[src/rtl/drac_pkg.sv]
// Shared DRAC tile constants and types for the HPM event path.
// Holds event counts and widths used as defaults by hpm_event_hub.
package drac_pkg;

    localparam int HPM_NUM_EVENTS = 40;
    localparam int HPM_EXT_INC_W  = 2;
    localparam int HPM_EXT_PEND_W = 6;

    typedef logic [HPM_EXT_INC_W-1:0] hpm_ext_inc_t;

endpackage

[src/rtl/hpm_ext_drain.sv]
// One external HPM event: pending counter, saturation, sticky loss flag.
// Ports: clk_i, tile_rstn, inc_i, gate_i, lost_clr_i -> event_o, lost_o, busy_o.
module hpm_ext_drain
    import drac_pkg::*;
#(
    parameter int INC_W  = HPM_EXT_INC_W,
    parameter int PEND_W = HPM_EXT_PEND_W
) (
    input  logic             clk_i,
    input  logic             tile_rstn,
    input  logic [INC_W-1:0] inc_i,
    input  logic             gate_i,
    input  logic             lost_clr_i,
    output logic             event_o,
    output logic             lost_o,
    output logic             busy_o
);

    localparam logic [PEND_W:0] SAT = {1'b0, {PEND_W{1'b1}}};

    logic [PEND_W-1:0] p_q;
    logic [PEND_W-1:0] p_d;
    logic              lost_q;
    logic              lost_d;
    logic              ev_q;
    logic              ev_d;

    logic [INC_W-1:0]  inc_eff;
    logic [PEND_W:0]   total;
    logic [PEND_W:0]   nxt;
    logic              sat;

    // While gated, incoming counts are discarded (not lost) and
    // the pending count is frozen because drain is also held off.
    always_comb begin
        inc_eff = gate_i ? '0 : inc_i;
        total   = {1'b0, p_q} + {{(PEND_W + 1 - INC_W){1'b0}}, inc_eff};
        ev_d    = (total != '0) && !gate_i;
        nxt     = total - {{PEND_W{1'b0}}, ev_d};
        sat     = nxt > SAT;
        p_d     = sat ? SAT[PEND_W-1:0] : nxt[PEND_W-1:0];
        // Set has priority over a coincident clear.
        lost_d  = sat | (lost_q & ~lost_clr_i);
    end

    always_ff @(posedge clk_i or negedge tile_rstn) begin
        if (!tile_rstn) begin
            p_q    <= '0;
            lost_q <= 1'b0;
            ev_q   <= 1'b0;
        end else begin
            p_q    <= p_d;
            lost_q <= lost_d;
            ev_q   <= ev_d;
        end
    end

    assign event_o = ev_q;
    assign lost_o  = lost_q;
    // p_q is the registered next-state, so this is a registered flag.
    assign busy_o  = (p_q != '0);

endmodule

[src/rtl/hpm_event_hub.sv]
// HPM event conditioning: registers core strobes, drains uncore bursts.
// Ports: clk_i, tile_rstn, int_events_i, ext_inc_i, debug_halted_i,
// lost_clr_i -> events_o, ext_lost_o, ext_busy_o.
// Optional: DEBUG_STOPCOUNT_EN stops counting while debug_halted_i.
module hpm_event_hub
    import drac_pkg::*;
#(
    parameter int NUM_INT_EVENTS = HPM_NUM_EVENTS,
    parameter int NUM_EXT_EVENTS = 4,
    parameter int INC_W          = HPM_EXT_INC_W,
    parameter int PEND_W         = HPM_EXT_PEND_W
) (
    input  logic                                   clk_i,
    input  logic                                   tile_rstn,
    input  logic [NUM_INT_EVENTS:1]                int_events_i,
    input  logic [NUM_EXT_EVENTS*INC_W-1:0]        ext_inc_i,
    input  logic                                   debug_halted_i,
    input  logic                                   lost_clr_i,
    output logic [NUM_INT_EVENTS+NUM_EXT_EVENTS:1] events_o,
    output logic [NUM_EXT_EVENTS-1:0]              ext_lost_o,
    output logic                                   ext_busy_o
);

    logic                      gate;
    logic [NUM_INT_EVENTS:1]   int_q;
    logic [NUM_INT_EVENTS:1]   int_d;
    logic [NUM_EXT_EVENTS-1:0] ext_ev;
    logic [NUM_EXT_EVENTS-1:0] ext_busy;

`ifdef DEBUG_STOPCOUNT_EN
    assign gate = debug_halted_i;
`else
    logic unused_debug_halted;
    assign unused_debug_halted = debug_halted_i;
    assign gate = 1'b0;
`endif

    always_comb begin
        int_d = gate ? '0 : int_events_i;
    end

    always_ff @(posedge clk_i or negedge tile_rstn) begin
        if (!tile_rstn) begin
            int_q <= '0;
        end else begin
            int_q <= int_d;
        end
    end

    for (genvar j = 0; j < NUM_EXT_EVENTS; j++) begin : g_ext
        hpm_ext_drain #(
            .INC_W  (INC_W),
            .PEND_W (PEND_W)
        ) u_drain (
            .clk_i      (clk_i),
            .tile_rstn  (tile_rstn),
            .inc_i      (ext_inc_i[j*INC_W +: INC_W]),
            .gate_i     (gate),
            .lost_clr_i (lost_clr_i),
            .event_o    (ext_ev[j]),
            .lost_o     (ext_lost_o[j]),
            .busy_o     (ext_busy[j])
        );
    end

    assign events_o   = {ext_ev, int_q};
    assign ext_busy_o = |ext_busy;

endmodule

[config.mk]
export PLATFORM = asap7
export DESIGN_NAME = hpm_event_hub
export DESIGN_NICKNAME = d
export VERILOG_FILES = /design/src/rtl/drac_pkg.sv /design/src/rtl/hpm_ext_drain.sv /design/src/rtl/hpm_event_hub.sv
export SDC_FILE = /design/constraint.sdc
export NUM_CORES = 1
export LEC_CHECK = 0
export ABC_CLOCK_PERIOD_IN_PS = 660
export BUFFER_PORTS_ARGS = -buffer_cell BUFx2_ASAP7_75t_R
export CAP_MARGIN = 20
export CORE_MARGIN = 1
export CORE_UTILIZATION = 50
export CORNER = WC
export DETAILED_ROUTE_END_ITERATION = 10
export PLACE_DENSITY_LB_ADDON = 0.2
export SLEW_MARGIN = 5
export SYNTH_ARGS = -nofsm -noshare
export SYNTH_HDL_FRONTEND = slang
export SYNTH_HIERARCHICAL = 1
export SYNTH_MINIMUM_KEEP_SIZE = 0
export SYNTH_SLANG_ARGS = --single-unit
[constraint.sdc]
# times in ps, capacitances in fF
create_clock -name clk_i -period 660 [get_ports clk_i]
set_input_delay 99 -clock clk_i [delete_from_list [all_inputs] [get_ports clk_i]]
set_output_delay 99 -clock clk_i [all_outputs]
set_load 2 [all_outputs]
# Word level (Yosys, flattened, before mapping)
# Index checks and enable logic that the tools add are counted.
[totals]
ff_bits = 72
in_bits = 52
[classes]
add_sub_neg = 8
magnitude_cmp = 4
mux = 4
n_bitwise = 9
n_reduce_logical = 9
[ops]
columns = ["op", "n"]
rows = [
  ["adder 6 x 2 -> 7 bit", 4],
  ["> comparator 7 x 6 -> 1 bit, second input constant", 4],
  ["nonzero test 7 bit", 4],
  ["subtractor 7 x 1 -> 7 bit", 4],
  ["2-to-1 mux 6 bit", 4],
  ["nonzero test 6 bit", 4],
  ["bitwise AND 1 bit", 4],
  ["OR 1 bit", 4],
  ["OR reduction 4 bit", 1],
  ["NOT 1 bit", 1],
]

# Depth between registers and ports, before layout
# Gate-level depths: netlist of run 1.
[depth]
word_depth = 5
mapped_depth = 8
depth_no_buf = 8

# Modules after synthesis
# Netlist of run 1, hierarchy kept.
[by_module_without_submodules]
columns = ["module", "instances", "cells_per_inst", "area_each_um2", "seq_area_each_um2"]
rows = [
  ["hpm_ext_drain", 4, 63, 8.792, 3.033],
  ["hpm_event_hub", 1, 83, 17.102, 15.163],
]

# Worst setup path before layout of run 1
# No wires, ideal clock.
[synth_path]
path_type = "reg-to-reg"
from = "register g_ext[0].u_drain.p_q[0]"
to = "register g_ext[0].u_drain.p_q[4]"
arrival_ps = 515.0
required_time_ps = 626.9
path_slack_ps = 111.9
path_stages_with_launch = 9
synth_period_minus_slack_ps = 548.1
path_cell_list = "DFFASRHQNx1 -> INVx1 -> AND3x1 -> FAx1 -> INVx1 -> OR3x1 -> NOR2x1 -> AND4x1 -> OR3x2"
[synth_between]
elab_chain_len = 5
[synth_rtl]
columns = ["item", "line", "source"]
rows = [
  ["from (decl)", "hpm_ext_drain.sv:21", "logic [PEND_W-1:0] p_q;"],
  ["from (signal assigned)", "hpm_ext_drain.sv:52", "p_q <= p_d;"],
  ["adder 6 x 2 -> 7 bit *", "hpm_ext_drain.sv:37", "total = {1'b0, p_q} + {{(PEND_W + 1 - INC_W){1'b0}}, inc_eff};"],
  ["nonzero test 7 bit", "hpm_ext_drain.sv:38", "ev_d = (total != '0) && !gate_i;"],
  ["subtractor 7 x 1 -> 7 bit *", "hpm_ext_drain.sv:39", "nxt = total - {{PEND_W{1'b0}}, ev_d};"],
  ["> comparator 7 x 6 -> 1 bit", "hpm_ext_drain.sv:40", "sat = nxt > SAT;"],
  ["2-to-1 mux 6 bit *", "hpm_ext_drain.sv:41", "p_d = sat ? SAT[PEND_W-1:0] : nxt[PEND_W-1:0];"],
  ["via g_ext[0].u_drain.p_d[4]", "hpm_ext_drain.sv:22", "logic [PEND_W-1:0] p_d;"],
]
# Mark *: on every way through the listed nets, which the timed path passes. The rest lies on a longest branch.

# Worst setup path after layout of run 1
[layout_path]
from = "register g_ext[3].u_drain.p_q[0]"
to = "register g_ext[3].u_drain.p_q[4]"
[layout_between]
elab_chain_len = 5
[layout_rtl]
columns = ["item", "line"]
rows = [
  ["from (decl)", "hpm_ext_drain.sv:21"],
  ["from (signal assigned)", "hpm_ext_drain.sv:52"],
  ["adder 6 x 2 -> 7 bit *", "hpm_ext_drain.sv:37"],
  ["nonzero test 7 bit", "hpm_ext_drain.sv:38"],
  ["subtractor 7 x 1 -> 7 bit *", "hpm_ext_drain.sv:39"],
  ["> comparator 7 x 6 -> 1 bit", "hpm_ext_drain.sv:40"],
  ["2-to-1 mux 6 bit *", "hpm_ext_drain.sv:41"],
  ["via g_ext[3].u_drain.p_d[4]", "hpm_ext_drain.sv:22"],
]
# Marked as above.

==> results of run 1 <==
placed cells by master (no fill, tap or decap), types with 8 or more instances in the layout:
cell type / instances
BUFx2_ASAP7_75t_R: 153
INVx1_ASAP7_75t_R: 80
DFFASRHQNx1_ASAP7_75t_R: 72
TIEHIx1_ASAP7_75t_R: 72
AND3x1_ASAP7_75t_R: 28
TIELOx1_ASAP7_75t_R: 24
AND2x2_ASAP7_75t_R: 12
NOR2x1_ASAP7_75t_R: 12
OR3x1_ASAP7_75t_R: 12
XOR2x2_ASAP7_75t_R: 8
NOR3x1_ASAP7_75t_R: 8
XNOR2x1_ASAP7_75t_R: 8
AOI211x1_ASAP7_75t_R: 8
AO21x1_ASAP7_75t_R: 8
AOI21x1_ASAP7_75t_R: 8
OR2x2_ASAP7_75t_R: 8
OA21x2_ASAP7_75t_R: 8
AND4x2_ASAP7_75t_R: 8
power groups by stage:
stage	combinational (uW)	clock [uW]	sequential, uW
2_1_floorplan	145	0	126
3_3_place_gp	129	0	144
3_5_place_dp	131	0	145
4_1_cts	135	61.9	142
5_1_grt	143	65.1	145
6_report	135	60.5	142
logic make-up after synthesis:
kind of cell    after synthesis  synth area share [%]
xor+xnor                     16                  5.13
buf+inv                      92                  9.82
simple gates                105                  21.2
other cells                   6                 0.502
flops                        72                  52.2
fa+ha+maj                     4                  1.56
compound gates               40                  9.60
state kept, by name, summed over array words and instances (netlist names):
| signal | count |
|---|---|
| g_ext.u_drain/event_o | 4 |
| g_ext.u_drain/p_q | 24 |
| int_q | 40 |
| g_ext.u_drain/lost_o | 4 |
stage by stage:
| stage | util [%] | hold WS, ps | total power (uW) | worst slack [ps] |
|---|---|---|---|---|
| 2_1_floorplan | - | 70.8 | 271 | 112 |
| 3_3_place_gp | 63.4 | 103 | 273 | 125 |
| 3_5_place_dp | 63.4 | 103 | 276 | 114 |
| 4_1_cts | 67.8 | 15.2 | 339 | 94.7 |
| 5_1_grt | 67.8 | 8.14 | 352 | 65.9 |
| 6_report | 67.8 | 20.2 | 337 | 88.0 |
final cells by class:
cell class	count	area, um2
clock buffers	13	1.25
clock inverters	3	0.292
fillers	473	32.6
inverters	80	3.50
multi-input cells	165	19.6
flip-flops and latches	72	27.3
well taps	74	2.16
tie cells	96	4.20
repair buffers	144	10.5
layer usage:
| metal | vias up | wire length (um) |
|---|---|---|
| M1 | 1417 | - |
| M2 | 1965 | 335 |
| M3 | 228 | 440 |
| M4 | 37 | 130 |
| M5 | 0 | 40 |
| M6 | 0 | 0 |
| M7 | - | 0 |
how the worst min path moves through the flow:
| stage | start | end | cells past startpoint |
|---|---|---|---|
| 2_1_floorplan | tile_rstn | g_ext[0].u_drain/event_o | 0 |
| 3_3_place_gp | g_ext[1].u_drain/lost_o | g_ext[1].u_drain/lost_o | 2 |
| 3_5_place_dp | g_ext[0].u_drain/lost_o | g_ext[0].u_drain/lost_o | 2 |
| 4_1_cts | int_events_i[27] | int_q[27] | 2 |
| 5_1_grt | int_events_i[4] | int_q[4] | 2 |
| 6_report | int_events_i[4] | int_q[4] | 2 |
what timing repair did:
item | 4_1_cts | 5_1_grt
hold buffers | 40 | 0
hold endpoints to repair | 40 | 0
setup buffers | 0 | 0
gates resized for setup | 0 | 0
==> results.txt, run 1 <==
- Outcome: finished clean
- FF-to-FF setup slack: ~88 ps
* CTS sink cnt: 72
- CP Cell Sequence: INVx1 -> AND3x1 -> FAx1 -> INVx1 -> OR3x1 -> NOR2x1 -> AND4x1 -> OR3x2
- GR Util M3: 15.3%
* Highest clock rate: 1.75 GHz
* Source-to-sink clock delay at the later pin of the worst-skew pair: 96 ps
* Switching power total: around 130 uW
- Post-DRT Antenna Nets: 0
- Data arrives at the worst endpoint at 638 ps.
- Crit path buf inv count: 2
- # Max-Cap Violations: 0
- TritonCTS built the clock tree.
* Number of buffers on the longest clock path: 2
- The clock network accounts for about 18% of the total power.
- The number of antenna diodes in the final layout is 0.
- The share of total power dissipated in combinational logic is 39.9%.
- Via count of the first global-routing pass: 3,536
- First drt pass iteration count: 4
- Clock-pin slew on the worst setup and hold paths: about 56 ps
- Cell repeated most along the worst path: INVx1_ASAP7_75t_R
- Once layout is done, the placed cells without fillers occupy just under 70 um2.
- The path class of the tightest hold or removal check is in -> reg.
- Entering global routing, the biggest net connects 54 pins.
- Count of endpoints failing hold in the final timing report: 0
* Slowest CP cell: DFFASRHQNx1_ASAP7_75t_R
* Cells after synthesis: 335
* Finish-stage setup viols: 0
- Global-route wire length before repair: 1.61 mm
- The synthesized design spends more area on one cell type than any other, namely DFFASRHQNx1_ASAP7_75t_R.
- Destination of the worst register-to-register timing path: g_ext[3].u_drain/p_q[4]
* Syn Std Cell Area: 52.3 um2
- Final cell count without fillers: between 600 and 700
* Number of DRC markers after the initial detailed-route iteration: 111
- Global-route M2 utilization: 19.3%
- For the final database, setup skew stands at between 9 and 10 ps.
- Global router's overall resource usage: 8.17%
- Layer with the highest usage: M2
- On the critical path the largest part of the delay comes from simple AND/OR/NAND/NOR gates.
* Final Max Slew Viols: 0
* Sort of element at the start of the critical path: flip-flop
* Distinct cell type count of the synthesized netlist: 27
- FF-to-FF Start: g_ext[3].u_drain/p_q[0]
- Post-detailed-placement half-perimeter wirelength: 702 um
* Area fraction of the dominant cell type after synthesis: a little over half
- Die outline width: 12.2 um
* Root Driver: BUFx2_ASAP7_75t_R
- Unrepaired setup endpoints after global routing: no
- In this run the worst setup path begins at g_ext[3].u_drain/p_q[0].
- Die ar.: 149 um2
- At the pin with the least slew margin, the transition time is 230 ps.
- At the end of routability-driven placement, the weighted congestion stood at 0.523.
- Synth Warn #: 36
- The largest single stage delay on the critical path is 129 ps.
- WS Path Type: reg -> reg
- Capturing element type of the critical path: flip-flop
- Ratio of cells with drive above 1 in the final layout: between 30% and 40%
* Average via count per standard cell: 5.64
* Sequential cell area fraction in the yosys report: 52.2%
- The most common cell in the synthesized netlist is INVx1_ASAP7_75t_R.
* Required time at the endpoint of the critical path: 726 ps
- H-tree depth reported by CTS: 3
- Switching share of power: 37.9%
- Congestion Overflow GR: 0
- Number of logic stages on the critical path including buffering: 8
- I/O pin total: 101
- In the finished design, the share of the clock period the worst path needs comes to 86.7%.
- Area after DPL: ~64 um2
- In this run, flip-flops and latches consume 42.2% of the power.
- Ranked by instance count, the synthesized netlist is headed by INVx1_ASAP7_75t_R (80), DFFASRHQNx1_ASAP7_75t_R (72), AND3x1_ASAP7_75t_R (28).
* Routed Wire Length: 947 um
* FP Rows: 37
- Leakage power: 0.594 uW
- In this run, CTS created clock tree buffers numbering 9.
* VDD IR max: 1980 uV
* Max-slew headroom: 28.1%
- Setup TNS after final layout: 0 ps
- In the synthesized netlist the dominant register cell turns out to be DFFASRHQNx1_ASAP7_75t_R.
- Counting tap cells, the placed design contains a total of 591 instances.
* Die outline height: 12.2 um
- Final nets: 624
- Dividing the detail-routed wire length by the instance count gives 1.46 um.
* Crit-path max FO: 5
- The routed design could run at a clock period as short as between 500 and 600 ps.
- Count of buffers inserted at the top-level ports: ~100
* CP Capture Point: g_ext[3].u_drain/p_q[4]
- Number of vias after detailed routing: between 3,000 and 4,000
- Power density cells: 4900 mW/mm2
- Floorplan Core Area: around 100 um2
- For this run, global-route usage on M4 was measured as 2.35%.
* Initial Util: 51.5%
- Number of storage elements in the synthesis netlist: just over 70
* Mean cell area of the mapped netlist: 0.156 um2
- From synthesis to final layout, the design area changed by 31.6%.
- Of all flip-flops after synthesis, the portion carrying an async set or reset was 100%.
* Post-route DRC: 0
- Internal Dissipation: around 210 uW
* Register-to-Register Path Depth: 8
* Biggest area contributors in the synthesized netlist: DFFASRHQNx1_ASAP7_75t_R (52%), INVx1_ASAP7_75t_R (6.7%), AND3x1_ASAP7_75t_R (4.7%)
No activity file was read; power rests on OpenSTA's default activity.
==> inputs of run 2 (changes only) <==
==> constraint.sdc (replaced) <==
# times in ps, capacitances in fF
create_clock -name clk_i -period 660 [get_ports clk_i]
set_input_delay 66 -clock clk_i [delete_from_list [all_inputs] [get_ports clk_i]]
set_output_delay 66 -clock clk_i [all_outputs]
set_load 2 [all_outputs]
==> run 2 against run 1 <==
Effect of this change: fmax increased by 2.4%; final cell count increased by 6.3%; final area increased by 4.2%; clock power decreased by 6.1%; register-to-register slack improved by 13 ps; sequential power about the same; worst hold slack got worse by 8.7 ps; largest cell class unchanged; highest routed layer unchanged.
==> results.txt, run 2 (same netlist as run 1, synthesis figures left out) <==
- The flow ran to the end, and the final reports show no timing, DRC or antenna violations.
* Die outline width: 12.2 um (unchanged)
- Leakage power: 0.631 uW (+6.1%)
- The clock period minus final worst setup slack came to 559 ps (-13.4 ps).
- The largest net degree at the start of global routing is 51 (-5.6%).
* Count of buffers inserted at the top-level ports: 99 (unchanged)
- Synth-to-layout area growth: 37.1%
- Top Registers: int_q (40), g_ext.u_drain/p_q (24)
* Root Driver: BUFx2_ASAP7_75t_R
- Max-slew headroom: 25.5% (-2.6 points)
- The flip-flop count of the largest register, all copies and words added is 40 (unchanged).
- FF-to-FF setup slack: 101 ps (+13 ps)
- The vias per cell came to 5.58 (-0.96%).
* Final nets: 666 (+6.7%)
- Routed Wire Length: 1.02 mm (+7.2%)
* Leading cell type in the layout, fill and taps excluded: BUFx2_ASAP7_75t_R
* Final clock period utilization by the worst path: 84.6% (-2.0 points)
* Worst setup margin: 101 ps (+13.4 ps)
- Global-route wire length before repair: 1.70 mm (+6.0%)
- Highest clock rate: 1.79 GHz (+2.4%)
* Number of buffers on the longest clock path: 2 (unchanged)
- The number of buffers created by CTS came to 9 (unchanged).
- The boundary pin count is 101 (unchanged).
- Unrepaired setup endpoints after global routing: no
- Routed length on M3: 481 um (+9.3%)
- Slew at the pin closest to its max-slew limit: 238 ps (+8.36 ps)
* Via count of the first global-routing pass: 3,687 (+4.3%)
* # Max-Cap Violations: 0 (unchanged)
* Worst hold slack after final layout: 11.5 ps (-8.71 ps)
- Finish-stage setup viols: 0 (unchanged)
- The depth of the CTS H-tree came to 3 (unchanged).
- Initial Util: 51.5% (unchanged)
- The remaining antenna violation count after routing was 0 (unchanged).
* Source-to-sink clock delay at the later pin of the worst-skew pair: 95 ps (about the same)
* Capturing element type of the critical path: flip-flop
* WS Path Type: reg -> reg
- The final sum of negative setup slack is 0 ps (unchanged).
* Ratio of cells with drive above 1 in the final layout: 41.9% (+4.2 points)
- The height of the chip was 12.2 um (unchanged).
- Detailed-route wire length per cell: 1.48 um (+0.79%)
- TritonCTS clock tree: done
- Signal arrival time at the worst endpoint: 627 ps (-11 ps)
- Number of vias after detailed routing: 3,841 (+5.3%)
* Die ar.: 149 um2 (unchanged)
- DRT M2 WL: 374 um (+12%)
- The area of the core region is 101 um2 (unchanged).
- The library cells used most frequently in the layout, excluding fill and tap cells, are BUFx2_ASAP7_75t_R (196), INVx1_ASAP7_75t_R (80), DFFASRHQNx1_ASAP7_75t_R (72), TIEHIx1_ASAP7_75t_R (72), AND3x1_ASAP7_75t_R (28).
- Classification of the worst-slack hold path: in -> reg
- The global routing usage summed across all routing layers came to 8.73% (+0.55 points).
- Post-detailed-placement half-perimeter wirelength: 686 um (-2.3%)
- The final-report max-slew violation count is 0 (unchanged).
- The DRC violation total after the first TritonRoute iteration came to 129 (+16%).
* Post-CTS sizing: 0 (unchanged)
* Post-layout utilization of the core: 70.7% (+2.8 points)
* Congestion Overflow GR: 0 (unchanged)
- First drt pass iteration count: 4 (unchanged)
- Post-route DRC: 0 (unchanged)
- VDD IR max: 1750 uV (-12%)
- The clock slew at the register clock pins of the worst setup and hold paths came to 55 ps (about the same).
- The pre-CTS worst setup slack came to 115 ps (+0.937 ps).
* CTS sink cnt: 72 (unchanged)
* Area after DPL: 64.3 um2 (unchanged)
* Required time at the endpoint of the critical path: 728 ps (+2 ps)
- The final instance area was 71.7 um2 (+4.2%).
- The number of antenna diodes was 0 (unchanged).
- STA classifies the critical path startpoint as a flip-flop.
- Setup fix buffers added after clock tree synthesis: 0 (unchanged)
- Power density cells: 4700 mW/mm2 (-4.2%)
* Crit-path max FO: 5 (unchanged)
- Placer Congestion: 0.523 (about the same)
- The clock tree skew after final layout is 9.43 ps (-0.503 ps).
- The number of endpoints with negative hold slack in the final report was 0 (unchanged).
- The number of cell rows came to 37 (unchanged).
- Length of routed M4 wiring: 125 um (-3.8%)
* Top reg by flops: int_q
run 2: changes by cell type in the layout (fill, tap and decap cells not counted):
cell	change
BUFx10_ASAP7_75t_R	+2
BUFx2_ASAP7_75t_R	+43
BUFx8_ASAP7_75t_R	-3
INVx3_ASAP7_75t_R	+1
INVx5_ASAP7_75t_R	-1
INVx6_ASAP7_75t_R	-1
run 2: layer usage:
layer | global-route usage, % | part of all wire, % | up-vias
M2 | 20.8 | 37 | 2059
M3 | 16.6 | 47 | 239
M1 | - | - | 1498
M6 | 0 | 0 | 0
M4 | 2.57 | 12 | 45
M7 | 0 | 0 | -
M5 | 3.26 | 3.3 | 0
run 2: worst paths after layout:
| check | startpoint | to | cells past startpoint |
|---|---|---|---|
| setup / recovery | g_ext[3].u_drain/p_q[0] | g_ext[3].u_drain/p_q[4] | 8 |
| hold / removal | int_events_i[27] | int_q[27] | 3 |
| setup reg to reg | g_ext[3].u_drain/p_q[0] | g_ext[3].u_drain/p_q[4] | 8 |
| hold reg to reg | g_ext[0].u_drain/lost_o | g_ext[0].u_drain/lost_o | 2 |
| max in group asynchronous | tile_rstn | int_q[39] | 3 |
| min in group asynchronous | tile_rstn | g_ext[0].u_drain/p_q[3] | 2 |
run 2: final cells by class:
cell class                 count  area [um2]
tap                           74        2.16
fill                         461        29.8
tie                           96        4.20
multi-input combinational    165        19.6
clock buffer                  13        1.21
sequential                    72        27.3
clock inverter                 2       0.146
timing repair buffer         186        13.6
inverter                      80        3.50
run 2: where the power goes:
part	internal, uW	switching [uW]
clock network	23.9	32.9
logic	72.2	64.8
registers	113	29.1
total	209	127
run 2: timing repair:
action,in CTS,in global routing
setup endpoints to repair,0,0
hold endpoints to repair,44,4
hold buffers,81,1
run 2: per-stage QoR:
stage / instances / total power (uW)
after floorplan: 425 / 271
after global placement: 591 / 273
after detailed placement: 591 / 275
after CTS: 687 / 337
after global routing: 688 / 352
final: 688 / 337
run 2: worst max-delay path, cell delays in order (launching register included):
cell and delay (ps):
DFFASRHQNx1_ASAP7_75t_R 129, INVx1_ASAP7_75t_R 42, AND3x1_ASAP7_75t_R 54, FAx1_ASAP7_75t_R 92
INVx1_ASAP7_75t_R 39, OR3x1_ASAP7_75t_R 57, NOR2x1_ASAP7_75t_R 38, AND4x1_ASAP7_75t_R 52
OR3x2_ASAP7_75t_R 26
